**src/rtl/aibnd_sigbuf_arb.sv**
```systemverilog
// Round-robin owner arbiter for the shared sideband signal buffer, with minimum
// tenure and a break-before-make gap. Optional forced release: AIBND_SIGBUF_ARB_TIMEOUT_EN.
module aibnd_sigbuf_arb #(
  parameter int   NREQ       = 4,
  parameter int   MIN_HOLD   = 4,
  parameter int   GAP_CYC    = 2,
  parameter logic IDLE_VAL   = 1'b0,
  parameter int   MAX_TENURE = 64,
  localparam int  IW         = $clog2(NREQ)
) (
  input  logic            clk,
  input  logic            rst_n,
  input  logic [NREQ-1:0] req,
  input  logic [NREQ-1:0] sig_in,
  output logic [NREQ-1:0] gnt,
  output logic            sig_out,
  output logic            busy,
  output logic [IW-1:0]   owner_id
`ifdef AIBND_SIGBUF_ARB_TIMEOUT_EN
  ,
  output logic            tmo_evt
`endif
);

  typedef enum logic [1:0] {S_IDLE, S_GRANT, S_GAP} state_t;

  localparam logic [7:0] HOLD_MAX = 8'(MIN_HOLD);
  localparam logic [7:0] GAP_MAX  = 8'(GAP_CYC);

  state_t          state, state_nx;
  logic [NREQ-1:0] gnt_nx;
  logic            sig_nx, busy_nx;
  logic [IW-1:0]   owner_nx, ptr, ptr_nx, pick;
  logic [IW:0]     idx;
  logic            found;
  logic [7:0]      hold_cnt, hold_nx, gap_cnt, gap_nx;
  logic            force_rel;

`ifdef AIBND_SIGBUF_ARB_TIMEOUT_EN
  logic [15:0] ten_cnt, ten_nx;
  logic        tmo_nx;
  // Forced release only matters when someone else is waiting for the path.
  assign force_rel = (ten_cnt >= 16'(MAX_TENURE)) && (|(req & ~gnt));
`else
  assign force_rel = 1'b0;
`endif

  // Rotating search starting at ptr; the sum never exceeds 2*NREQ-2 so one subtract wraps it.
  always_comb begin
    found = 1'b0;
    pick  = '0;
    idx   = '0;
    for (int i = 0; i < NREQ; i++) begin
      idx = {1'b0, ptr} + (IW+1)'(i);
      if (idx >= (IW+1)'(NREQ)) idx = idx - (IW+1)'(NREQ);
      if (!found && req[idx[IW-1:0]]) begin
        found = 1'b1;
        pick  = idx[IW-1:0];
      end
    end
  end

  always_comb begin
    state_nx = state;
    gnt_nx   = gnt;
    sig_nx   = sig_out;
    owner_nx = owner_id;
    ptr_nx   = ptr;
    hold_nx  = hold_cnt;
    gap_nx   = gap_cnt;
`ifdef AIBND_SIGBUF_ARB_TIMEOUT_EN
    ten_nx   = ten_cnt;
    tmo_nx   = tmo_evt;
`endif
    case (state)
      S_IDLE: begin
        if (found) begin
          state_nx     = S_GRANT;
          gnt_nx       = '0;
          gnt_nx[pick] = 1'b1;
          owner_nx     = pick;
          ptr_nx       = (pick == IW'(NREQ-1)) ? '0 : pick + 1'b1;
          hold_nx      = 8'd1;
          sig_nx       = sig_in[pick];
`ifdef AIBND_SIGBUF_ARB_TIMEOUT_EN
          ten_nx       = 16'd1;
          tmo_nx       = 1'b0;
`endif
        end
      end
      S_GRANT: begin
        sig_nx = sig_in[owner_id];
        if (hold_cnt < HOLD_MAX) hold_nx = hold_cnt + 8'd1;
`ifdef AIBND_SIGBUF_ARB_TIMEOUT_EN
        if (ten_cnt < 16'(MAX_TENURE)) ten_nx = ten_cnt + 16'd1;
        if (force_rel && req[owner_id]) tmo_nx = 1'b1;
`endif
        if ((!req[owner_id] && hold_cnt >= HOLD_MAX) || force_rel) begin
          state_nx = S_GAP;
          gnt_nx   = '0;
          sig_nx   = IDLE_VAL;
          gap_nx   = 8'd1;
        end
      end
      S_GAP: begin
        sig_nx = IDLE_VAL;
        if (gap_cnt >= GAP_MAX) state_nx = S_IDLE;
        else gap_nx = gap_cnt + 8'd1;
      end
      default: state_nx = S_IDLE;
    endcase
    busy_nx = (state_nx != S_IDLE);
  end

  always_ff @(posedge clk or negedge rst_n) begin
    if (!rst_n) begin
      state    <= S_IDLE;
      gnt      <= '0;
      sig_out  <= IDLE_VAL;
      busy     <= 1'b0;
      owner_id <= '0;
      ptr      <= '0;
      hold_cnt <= '0;
      gap_cnt  <= '0;
`ifdef AIBND_SIGBUF_ARB_TIMEOUT_EN
      ten_cnt  <= '0;
      tmo_evt  <= 1'b0;
`endif
    end else begin
      state    <= state_nx;
      gnt      <= gnt_nx;
      sig_out  <= sig_nx;
      busy     <= busy_nx;
      owner_id <= owner_nx;
      ptr      <= ptr_nx;
      hold_cnt <= hold_nx;
      gap_cnt  <= gap_nx;
`ifdef AIBND_SIGBUF_ARB_TIMEOUT_EN
      ten_cnt  <= ten_nx;
      tmo_evt  <= tmo_nx;
`endif
    end
  end

endmodule
```
**config.mk**
```make
export PLATFORM = asap7
export DESIGN_NAME = aibnd_sigbuf_arb
export DESIGN_NICKNAME = d
export VERILOG_FILES = /design/src/rtl/aibnd_sigbuf_arb.sv
export SDC_FILE = /design/constraint.sdc
export NUM_CORES = 1
export LEC_CHECK = 0
export ABC_AREA = 1
export BUFFER_PORTS_ARGS = -buffer_cell BUFx2_ASAP7_75t_R
export CAP_MARGIN = 10
export CORE_AREA = 1 1 6.5 10.7
export CORNER = BC
export CTS_CLUSTER_DIAMETER = 10
export DETAILED_ROUTE_END_ITERATION = 10
export DIE_AREA = 0 0 7.5 11.7
export PLACE_DENSITY = 0.86
export SETUP_SLACK_MARGIN = 50.0
export SLEW_MARGIN = 10
export SYNTH_ARGS = -nofsm -noshare
export SYNTH_HDL_FRONTEND = slang
export SYNTH_SLANG_ARGS = --single-unit
```
**constraint.sdc**
```tcl
# times in ps, capacitances in fF
create_clock -name clk -period 275 [get_ports clk]
set_input_delay 55 -clock clk [delete_from_list [all_inputs] [get_ports clk]]
set_output_delay 55 -clock clk [all_outputs]
set_load 5 [all_outputs]
```
Word level (Yosys, flattened, before mapping)

Cells that the tools add are included.

Register bits: 28
Output and inout port bits: 8
Bits of input ports: 10

Reduce and logical (&&, ||, !) cells: 19
Add/sub/neg operators: 10
Muxes and demuxes: 45
Equal/unequal tests: 7
$lt $le $gt $ge: 14

Operators by type and width:

| kind                | number |
|---|---|
| $mux 8              | 4 |
| $pmux 8 s2          | 2 |
| $mux 2              | 12 |
| $lt 2x3->1 const B  | 6 |
| $add 8x1->8 const B | 2 |
| $bmux 1 s2          | 7 |
| $mux 1              | 14 |
| $ge 3x3->1 const B  | 3 |
| $reduce_and 3->1    | 3 |
| $ge 8x2->1 const B  | 1 |
| $ge 8x3->1 const B  | 1 |
| $lt 8x3->1 const B  | 1 |
| $mux 4              | 2 |
| $ne 2x2->1 const B  | 4 |
| $pmux 4 s2          | 1 |
| $sub 2x1->2 const B | 4 |
| $add 2x2->3 const B | 2 |
| $pmux 2 s3          | 1 |
| $reduce_bool 2->1   | 3 |
| $logic_and 1x1->1   | 5 |
| $eq 2x2->1 const B  | 2 |
| $logic_not 1->1     | 4 |
| $reduce_and 2->1    | 2 |
| $add 2x1->3 const B | 1 |
| other kinds (8)     | 8 |

Depth between registers and ports, before layout

Gate-level depths: netlist (run 1).

Depth in word-level cells: 20
Mapped depth: 13

Worst setup path before layout (run 1)

No wires, ideal clock.

Path type: register to register
Start: register ptr[0]
End: register hold_cnt[1]
Period minus slack after synthesis: 228.2 ps
Data required time: 260.2 ps
Path buffers: 1
Data arrival time: 213.4 ps
Slack: 46.8 ps
Cell stages (with the launch flop): 13
Path through: DFFASRHQNx1 BUFx12f INVx8 NAND2x1 NAND2x1 NAND2x2 INVx2 NAND2x2 NAND3x2 OAI21x1 INVx3 OR3x2 AND3x2

Longest elaborated chain between the ends: 16

RTL lines:

| item                                                                 | RTL line | RTL |
|---|---|---|
| from (decl)                                                          | 33       | `logic [IW-1:0] owner_nx, ptr, ptr_nx, pick;` |
| from (signal assigned)                                               | 135      | `ptr <= ptr_nx;` |
| parallel branches: the longest is 13 deep, another holds $add 2x1->3 | -        |  |
| $mux 1 *                                                             | 56       | `if (!found && req[idx[IW-1:0]]) begin` |
| $ne 2x2->1 (no source line) *                                        | -        |  |
| $reduce_and 3->1 (no source line) *                                  | -        |  |
| to (signal assigned)                                                 | 136      | `hold_cnt <= hold_nx;` |
| to (decl)                                                            | 36       | `logic [7:0] hold_cnt, hold_nx, gap_cnt, gap_nx;` |

Every way passes the cells marked *. The select of a mux whose other input is x is not followed.
A chain may end at the register's enable or synchronous reset.

Worst setup path after layout (run 1)

Same ends and word-level chain as after synthesis.

==> impl_metrics.toml, run 1 <==
[status]
outcome = "finished, final reports clean"

[floorplan]
dieArea_um2 = 87.8
die_w_um = 7.50
core_um2 = 51.5
num_rows = 35
die_h_um = 11.7
start_util_pct = 52.9
io_pins = 18

[worst_setup_path]
crit_arrival_ps = 267
cpMostUsedCell = "NAND2x2"
required_ps = 303
cpPeakStageDelay_ps = 50
cp_slowest_cell = "DFFASRHQNx1"
critPathKind = "register to register"
path_max_fanout = 7
crit_chain = "BUFx6f, BUFx12f, NAND2x2, NAND2x2, NAND2x2, INVx2, NAND2x2, NAND3x2, OAI21x1, INVx3, OR3x2, AND3x2"
end_kind = "register"
critPathTopFamily = "simple AND/OR/NAND/NOR gates"
critPathLaunchType = "register"
crit_buf_inv = 4

[power_and_ir_drop]
irDropWorstVdd_uv = 17700
pwr-share-clk_pct = 5.6
netSwitchingFraction_pct = 50.3
p_int_uw = 667
finalPower_mw = 1.34
p_leak_nw = 19.2
comb_power_share_pct = 74.1
seqPwrFrac_pct = 20.3
netSwitchingPower_uw = 676
power_density_mw_per_mm2 = 37700

[sta]
fmax_mhz = 4170
whs_ps = 24.1
setup_viol = 0
setup_ws_ps = 35.2
hold_viol = 0
slew-limit-headroom_pct = 72.0
finalCritPeriodShare_pct = 87.2
period_minus_slack_ps = 240
tns_ps = 0
rsz0062_at_grt = "yes"
clock-skew-final_ps = 3.98
slew_viol_final = 0
tightestPinTransition_ps = 89.7

[final_layout]
area_delta_synth_final_pct = 30.8
fin_nets = 282
final_util_pct = 69.2
multi_input_area_um2 = 15.7
antenna_cells = 0
n_fill_cell = 234
final_area_um2 = 35.7
layout.cells.non_filler = 341
drive_above_1_share_pct = 38.0
ff_latch_area_um2 = 10.6

[route]
drtPass1Iterations = 2
antenna_left = 0
vias_per_cell = 5.59
post_drt_wl_per_cell_um = 1.63
vias = 1907
initialDrtViolationCount = 26
dr_wl_m3_um = 353
drt-m2-wl_um = 154
wl_um = 557
drc_errors = 0
wl_m4_um = 33

[placed_design]
place_area_um2 = 31.6
dp_slack_ps = 18.4
gp_congestion = 0.483
dp.cells = 315
port_buffers = 17
dp_hpwl_um = 405

[synthesis]
synth_area_um2 = 27.3
synth_comb_area_leader = "simple AND/OR/NAND/NOR gates"
syn-mean-instance-area_um2 = 0.136
synth-adder-area-share_pct = 0
ys_seq_elements = 28
synth-xor-area-share_pct = 1.18
synthCells = 201
async_reset_ff_share_pct = 100
synthTopCellsByArea = "DFFASRHQNx1, NAND2x1, NOR2x1, OAI21x1, AOI21x1"
ys_seq_area_share_pct = 38.9
yosys.cell_count.top_type = "NAND2x1"
ys_types = 30
synth_top_cell_by_area = "DFFASRHQNx1"
synth_commonest_cells = "NAND2x1, NOR2x1, DFFASRHQNx1, INVx1, OAI21x1"
synth-simple-area-share_pct = 34.0
yosys_warnings = 1
synth_compound_area_share_pct = 17.0
yosys.area.top_type_share_pct = 38.9
synth_flop_cell = "DFFASRHQNx1"

[clock_network]
cts-hold-fix-buffers = 0
clockBufferDepth = 2
clk_pin_slew_ps = 33
clock-sinks = 28
clock_latency_ps = 38
root_buffer = "BUFx2"
htree_num_levels = 1
cts_buffers = 3
cts_tree = "built"

[min_path]
hp-class = "input port to asynchronous set/reset pin"

[global_routing]
grt_overflow = 0
grt_max_degree = 29
grt_pass1_vias = 1824
grt_pass1_wl_um = 865
grt_util_all_layers_pct = 7.63

[job]
maxCapViolCount = 0
## registers in the layout (all words and copies together), names as in the netlist
name and flops:
hold_cnt 8, sig_out 1, gap_cnt 8, gnt 4, ptr 2, owner_id 2
busy 1, state 2
## worst reg2reg max path: stages (launching register included)
cell and delay [ps]:
DFFASRHQNx1 50, BUFx6f 22, BUFx12f 17, NAND2x2 9, NAND2x2 17, NAND2x2 13, INVx2 10, NAND2x2 9
NAND3x2 20, OAI21x1 18, INVx3 10, OR3x2 15, AND3x2 20
## routing by layer
metal  track usage (%)  vias up  part of all wire, %
M1                   -      740                    -
M2                13.7     1053                   28
M3                19.5       95                   63
M4                1.34       19                  5.9
M5                1.59        0                  2.9
M6                   0        0                    0
M7                   0        -                    0
## cells in the final DEF, fill, tap and decap left out, types with 2 or more instances in the layout
cell	netlist	final
NOR2x2	4	12
NAND2x2	7	22
TIEHIx1	1	28
AOI21x1	13	13
AO21x1	9	9
NAND2x1	35	20
XOR2x2	2	2
AND2x2	4	4
AND3x1	2	2
AND3x2	2	2
INVx2	2	3
NOR2x1	30	22
BUFx6f	0	4
BUFx12f	2	2
BUFx2	1	20
AO32x1	3	3
INVx1	24	23
DFFASRHQNx1	28	28
OAI21x1	16	16
AND4x1	2	2
AND2x4	3	3
BUFx3	1	21
## what timing repair did
item	in CTS	in global routing
endpoints found under the setup margin	18	17
endpoints found under the hold margin	0	0
pin swaps	22	16
resized for setup	21	11
setup buffers	11	10
gates cloned	1	0
## power groups by stage
stage          logic [mW]  registers (mW)  clock network, mW
5_1_grt              1.03           0.275             0.0803
3_3_place_gp        0.796           0.272                  0
2_1_floorplan       0.737           0.260                  0
3_5_place_dp        0.802           0.273                  0
6_report            0.996           0.272             0.0755
4_1_cts             0.909           0.271             0.0764
## layout make-up
| type | count | area share [%] |
|---|---|---|
| Multi-Input combinational cell | 138 | 44.0 |
| Sequential cell | 28 | 29.8 |
| Inverter | 29 | 4.21 |
| Tie cell | 28 | 3.43 |
| Tap cell | 70 | 5.72 |
| Timing Repair Buffer | 44 | 11.7 |
| Clock buffer | 4 | 1.10 |
## logic make-up (layout without fill, tap and decap cells)
family | count (synthesis) | count (layout)
xor gates and xnor gates | 2 | 2
other | 1 | 28
AOI/OAI and AO/OA | 42 | 42
and+or+nand+nor | 93 | 94
DFF | 28 | 28
buffers and inverters | 35 | 77
## path summary, 6_finish.rpt
kind | start | endpoint | slack (ps) | depth (start not counted)
max | ptr[0] | hold_cnt[1] | 35 | 12
min | rst_n | gap_cnt[4] | 24 | 1
max reg2reg | ptr[0] | hold_cnt[1] | 35 | 12
min reg2reg | gnt[0] | gnt[0] | 39 | 1
max in group asynchronous | rst_n | hold_cnt[2] | 228 | 1
min in group clk | gnt[0] | gnt[0] | 39 | 1
(Power assumes the default switching activity.)
==> run 2: changes to the inputs <==
--- a/config.mk
+++ b/config.mk
@@ -5,14 +5,13 @@
 export SDC_FILE = /design/constraint.sdc
 export NUM_CORES = 1
 export LEC_CHECK = 0
-export ABC_AREA = 1
 export BUFFER_PORTS_ARGS = -buffer_cell BUFx2_ASAP7_75t_R
 export CAP_MARGIN = 10
-export CORE_AREA = 1 1 6.5 10.7
+export CORE_AREA = 1 1 5.8 9.6
 export CORNER = BC
 export CTS_CLUSTER_DIAMETER = 10
 export DETAILED_ROUTE_END_ITERATION = 10
-export DIE_AREA = 0 0 7.5 11.7
+export DIE_AREA = 0 0 6.8 10.6
 export PLACE_DENSITY = 0.86
 export SETUP_SLACK_MARGIN = 50.0
 export SLEW_MARGIN = 10
==> impl_metrics.toml, run 2 <==
[status]
outcome = "finished, final reports clean"

[worst_setup_path]
cpPeakStageDelay_ps = 65
path_max_fanout = 6
crit_buf_inv = 1
cp_slowest_cell = "DFFASRHQNx1"
critPathLaunchType = "register"
critPathTopFamily = "simple AND/OR/NAND/NOR gates"
required_ps = 302
critPathKind = "register to register"
crit_chain = "INVx1, NOR2x1, OR5x1, OR3x2, OAI21x1, AND2x4"
end_kind = "register"
crit_arrival_ps = 236

[synthesis]
synth_top_cell_by_area = "DFFASRHQNx1"
synth_area_um2 = 20.8
ys_seq_area_share_pct = 50.9
synth_flop_cell = "DFFASRHQNx1"
syn-mean-instance-area_um2 = 0.151
ys_types = 31
async_reset_ff_share_pct = 100
synth_commonest_cells = "DFFASRHQNx1, INVx1, NOR2x1, NAND2x1, OA211x2"
yosys.cell_count.top_type = "DFFASRHQNx1"
synthCells = 138
synthTopCellsByArea = "DFFASRHQNx1, NOR2x1, OA211x2, NAND2x1, AOI21x1"
yosys_warnings = 1
yosys.area.top_type_share_pct = 50.9
ys_seq_elements = 28

[final_layout]
n_fill_cell = 218
antenna_cells = 0
fin_nets = 196
reg_top3 = "gap_cnt x8, hold_cnt x8, gnt x4"
area_delta_synth_final_pct = 20.8
final_cell_mix = "DFFASRHQNx1, TIEHIx1, BUFx2, INVx1, NOR2x1"
layout.cells.non_filler = 246
drive_above_1_share_pct = 26.6

[clock_network]
cts-hold-fix-buffers = 0
clock-sinks = 28
root_buffer = "BUFx2"
clock_latency_ps = 38
clk_pin_slew_ps = 33
cts_tree = "built"
htree_num_levels = 1
clockBufferDepth = 2
cts_buffers = 3
cts_setup_buffers = 0
cts_resized = 0

[min_path]
hp-class = "input port to asynchronous set/reset pin"

[route]
initialDrtViolationCount = 52
post_drt_wl_per_cell_um = 1.49
wl_um = 366
vias = 1402
vias_per_cell = 5.70
dr_wl_m3_um = 224
drc_errors = 0
antenna_left = 0
drtPass1Iterations = 4
drt-m2-wl_um = 109
wl_m4_um = 24

[placed_design]
gp_congestion = 0.530
port_buffers = 17
dp.cells = 243
dp_hpwl_um = 302

[sta]
tightestPinTransition_ps = 88.4
clock-skew-final_ps = 4.75
tns_ps = 0
setup_viol = 0
finalCritPeriodShare_pct = 75.7
slew_viol_final = 0
fmax_mhz = 4800
slew-limit-headroom_pct = 72.4
rsz0062_at_grt = "no"
period_minus_slack_ps = 208
hold_viol = 0

[global_routing]
grt_max_degree = 29
grt_pass1_vias = 1391
grt_pass1_wl_um = 601
grt_util_all_layers_pct = 6.62
grt_overflow = 0

[floorplan]
die_h_um = 10.6
core_um2 = 39.8
start_util_pct = 52.4
num_rows = 31
die_w_um = 6.80
dieArea_um2 = 72.1
io_pins = 18

[job]
maxCapViolCount = 0

[power_and_ir_drop]
irDropWorstVdd_uv = 9120
p_leak_nw = 10.7
power_density_mw_per_mm2 = 28700
-- run 2: changes by cell type after synthesis, sizes merged, moves of 6 or more --
cell   change
OAI21     -10
NOR2      -21
OA211      +8
INV       -11
OR3        +7
AOI21      -6
NAND2     -32
-- run 2: kinds of logic (layout without fill, tap and decap cells) --
family,after synthesis,count (layout),share of synthesized area (%)
xor gates and xnor gates,1,1,0.769
and+or+nand+nor,51,51,22.6
AOI/OAI and AO/OA,36,36,20.2
DFF,28,28,50.9
other,1,28,0.210
buffers and inverters,21,40,5.31
-- run 2: through the flow --
stage / setup slack, ps / hold slack, ps / cell area (um2) / util [%] / total power [mW]
5_1_grt: 62.9 / 27.5 / 25.2 / 63.3 / 0.747
6_report: 66.8 / 24.4 / 25.2 / 63.3 / 0.724
3_3_place_gp: 63.2 / 39.4 / 25.0 / 62.8 / 0.661
3_5_place_dp: 60.2 / 39.5 / 25.0 / 62.8 / 0.671
4_1_cts: 69.4 / 26.9 / 25.2 / 63.3 / 0.725
2_1_floorplan: 82.7 / 37.4 / 22.0 / - / 0.608
-- run 2: cell type report --
class	instances	area, um2	share of cell area [%]
Inverter	18	0.831	3.30
Multi-Input combinational cell	88	9.08	36.1
Timing Repair Buffer	19	1.41	5.61
Tap cell	62	1.81	7.18
Sequential cell	28	10.6	42.1
Clock buffer	3	0.219	0.868
Tie cell	28	1.22	4.86
-- run 2: path summary, 6_finish.rpt --
path | from | endpoint | depth (start not counted) | slack (ps)
setup reg to reg | state[0] | hold_cnt[5] | 6 | 67
min in group clk | gap_cnt[1] | gap_cnt[1] | 1 | 40
hold / removal | rst_n | hold_cnt[2] | 1 | 24
setup / recovery | state[0] | hold_cnt[5] | 6 | 67
max in group asynchronous | rst_n | gap_cnt[1] | 1 | 227
hold reg to reg | gap_cnt[1] | gap_cnt[1] | 1 | 40
-- run 2: where the power goes --
| group | internal, mW | switching [mW] |
|---|---|---|
| clock | 0.0151 | 0.0421 |
| sequential | 0.213 | 0.0614 |
| combinational | 0.178 | 0.214 |
| total | 0.407 | 0.317 |
-- run 2: per-layer routing --
| layer | part of all wire, % | global-route usage, % | vias to the layer above |
|---|---|---|---|
| M3 | 61 | 16.3 | 65 |
| M6 | 0 | 0 | 0 |
| M4 | 6.6 | 2.02 | 17 |
| M1 | - | - | 532 |
| M7 | 0 | 0 | - |
| M2 | 30 | 11.4 | 788 |
| M5 | 1.9 | 1.61 | 0 |
==> run 3: changes to the inputs <==
--- a/config.mk
+++ b/config.mk
@@ -7,12 +7,12 @@
 export LEC_CHECK = 0
 export BUFFER_PORTS_ARGS = -buffer_cell BUFx2_ASAP7_75t_R
 export CAP_MARGIN = 10
-export CORE_AREA = 1 1 5.8 9.6
+export CORE_AREA = 1 1 5.9 9.7
 export CORNER = BC
 export CTS_CLUSTER_DIAMETER = 10
 export DETAILED_ROUTE_END_ITERATION = 10
-export DIE_AREA = 0 0 6.8 10.6
-export PLACE_DENSITY = 0.86
+export DIE_AREA = 0 0 6.9 10.7
+export PLACE_DENSITY = 0.87
 export SETUP_SLACK_MARGIN = 50.0
 export SLEW_MARGIN = 10
 export SYNTH_ARGS = -nofsm -noshare
==> constraint.sdc (replaced) <==
# times in ps, capacitances in fF
create_clock -name clk -period 180 [get_ports clk]
set_input_delay 36 -clock clk [delete_from_list [all_inputs] [get_ports clk]]
set_output_delay 36 -clock clk [all_outputs]
set_load 5 [all_outputs]
==> impl_metrics.toml, run 3 (synthesized netlist as in run 2, its figures left out) <==
[clock_network]
cts-hold-fix-buffers = 0
clk_pin_slew_ps = 34
clock-sinks = 28
clock_latency_ps = 39
cts_buffers = 3
cts_tree = "built"
htree_num_levels = 1
clockBufferDepth = 2
root_buffer = "BUFx2"

[floorplan]
io_pins = 18
core_um2 = 40.7
start_util_pct = 51.3
die_w_um = 6.90
num_rows = 31
die_h_um = 10.7
dieArea_um2 = 73.8

[route]
post_drt_wl_per_cell_um = 1.50
initialDrtViolationCount = 33
vias = 1567
drc_errors = 0
vias_per_cell = 5.52
drtPass1Iterations = 4
wl_um = 425
antenna_left = 0

[worst_setup_path]
endpoint = "gnt[1]"
r2r_cells = 6
crit_buf_inv = 1
cp_slowest_cell = "DFFASRHQNx1"
critPathLaunchType = "register"
cpMostUsedCell = "OA211x2"
cpPeakStageDelay_ps = 59
critPathTopFamily = "compound AO/OA/AOI/OAI gates"
crit_chain = "NAND2x1, OA211x2, OA211x2, BUFx6f, OR3x1, OAI21x1"
critPathKind = "register to register"
r2r_slack_ps = -2
required_ps = 208
r2r-start = "owner_id[1]"
rr_endpoint = "gnt[1]"
crit_cells = 6
path_max_fanout = 6
crit_arrival_ps = 211
startpoint = "owner_id[1]"
end_kind = "register"

[global_routing]
busiest_layer = "M3"
grt_pass1_vias = 1567
grt_use_m2_pct = 12.3
grt_pass1_wl_um = 681
grt_max_degree = 29
grt_overflow = 0
gr-usage-m4_pct = 1.71
grtUsagem3_pct = 17.4
grt_util_all_layers_pct = 7.22

[power_and_ir_drop]
p_leak_nw = 15.8
power_density_mw_per_mm2 = 47200
irDropWorstVdd_uv = 14600

[sta]
tightestPinTransition_ps = 92.3
fmax_mhz = 5480
setup_ws_ps = -2.41
rsz0062_at_grt = "yes"
hold_viol = 0
slew_viol_final = 0
clock-skew-final_ps = 3.90
slew-limit-headroom_pct = 71.2
finalCritPeriodShare_pct = 101
tns_ps = -9.69
period_minus_slack_ps = 182
setup_viol = 6

[placed_design]
dp_slack_ps = -7.16
gp_congestion = 0.545
dp_hpwl_um = 309
port_buffers = 17
place_area_um2 = 27.1
dp.cells = 263

[min_path]
hp-class = "input port to asynchronous set/reset pin"

[status]
outcome = "finished with violations"
violations = "negative setup slack"

[final_layout]
final_area_um2 = 29.9
antenna_cells = 0
drive_above_1_share_pct = 44.6
n_fill_cell = 174
reg_top3 = "gap_cnt x8, hold_cnt x8, gnt x4"
area_delta_synth_final_pct = 43.3
final_cell_mix = "BUFx3, DFFASRHQNx1, TIEHIx1, INVx1, BUFx2"
fin_nets = 233
layout.cells.non_filler = 284
layout_commonest_cell = "BUFx3"

[job]
maxCapViolCount = 0
[run 3: cell count changes in the layout (fill, tap and decap cells not counted), sizes merged]
cell / previous run / this run
AND3: 4 / 5
BUF: 22 / 59
[run 3: what timing repair did]
item | CTS | global route
pin swaps | 19 | 15
gates cloned | 1 | 0
endpoints found under the setup margin | 36 | 36
resized for setup | 17 | 5
setup buffers | 10 | 6
[run 3: routing by layer]
| metal | vias up | wire [um] |
|---|---|---|
| M1 | 609 | - |
| M7 | - | 0 |
| M3 | 98 | 252 |
| M6 | 0 | 0 |
| M5 | 0 | 15 |
| M2 | 843 | 124 |
| M4 | 17 | 32 |
[run 3: area by class of cell]
class / instances / area, um2 / area share, %
clock buffers: 4 / 0.394 / 1.32
inverters: 18 / 0.875 / 2.93
multi-input cells: 89 / 9.81 / 32.8
repair buffers: 55 / 5.15 / 17.2
well taps: 62 / 1.81 / 6.05
tie cells: 28 / 1.22 / 4.10
flip-flops and latches: 28 / 10.6 / 35.5
[run 3: worst min-delay path by stage]
stage / start / endpoint / depth (start not counted)
after floorplan: rst_n / busy / 0
final: rst_n / gnt[0] / 1
after CTS: rst_n / gnt[0] / 1
after global placement: gap_cnt[1] / gap_cnt[1] / 1
after global routing: rst_n / gap_cnt[4] / 1
after detailed placement: gap_cnt[6] / gap_cnt[6] / 1
[run 3: power by group]
part	total (mW)	switching (mW)	leakage [nW]	internal (mW)
combinational	0.894	0.425	12.5	0.470
sequential	0.398	0.0723	3.08	0.326
clock	0.116	0.0683	0.283	0.0480
[run 3: per-stage QoR]
stage	hold WS, ps	util (%)	power [mW]
2_1_floorplan	19.1	-	0.947
6_report	2.83	73.4	1.41
4_1_cts	7.19	71.5	1.35
3_3_place_gp	38.4	66.6	1.11
5_1_grt	3.46	73.4	1.45
3_5_place_dp	39.1	66.6	1.12
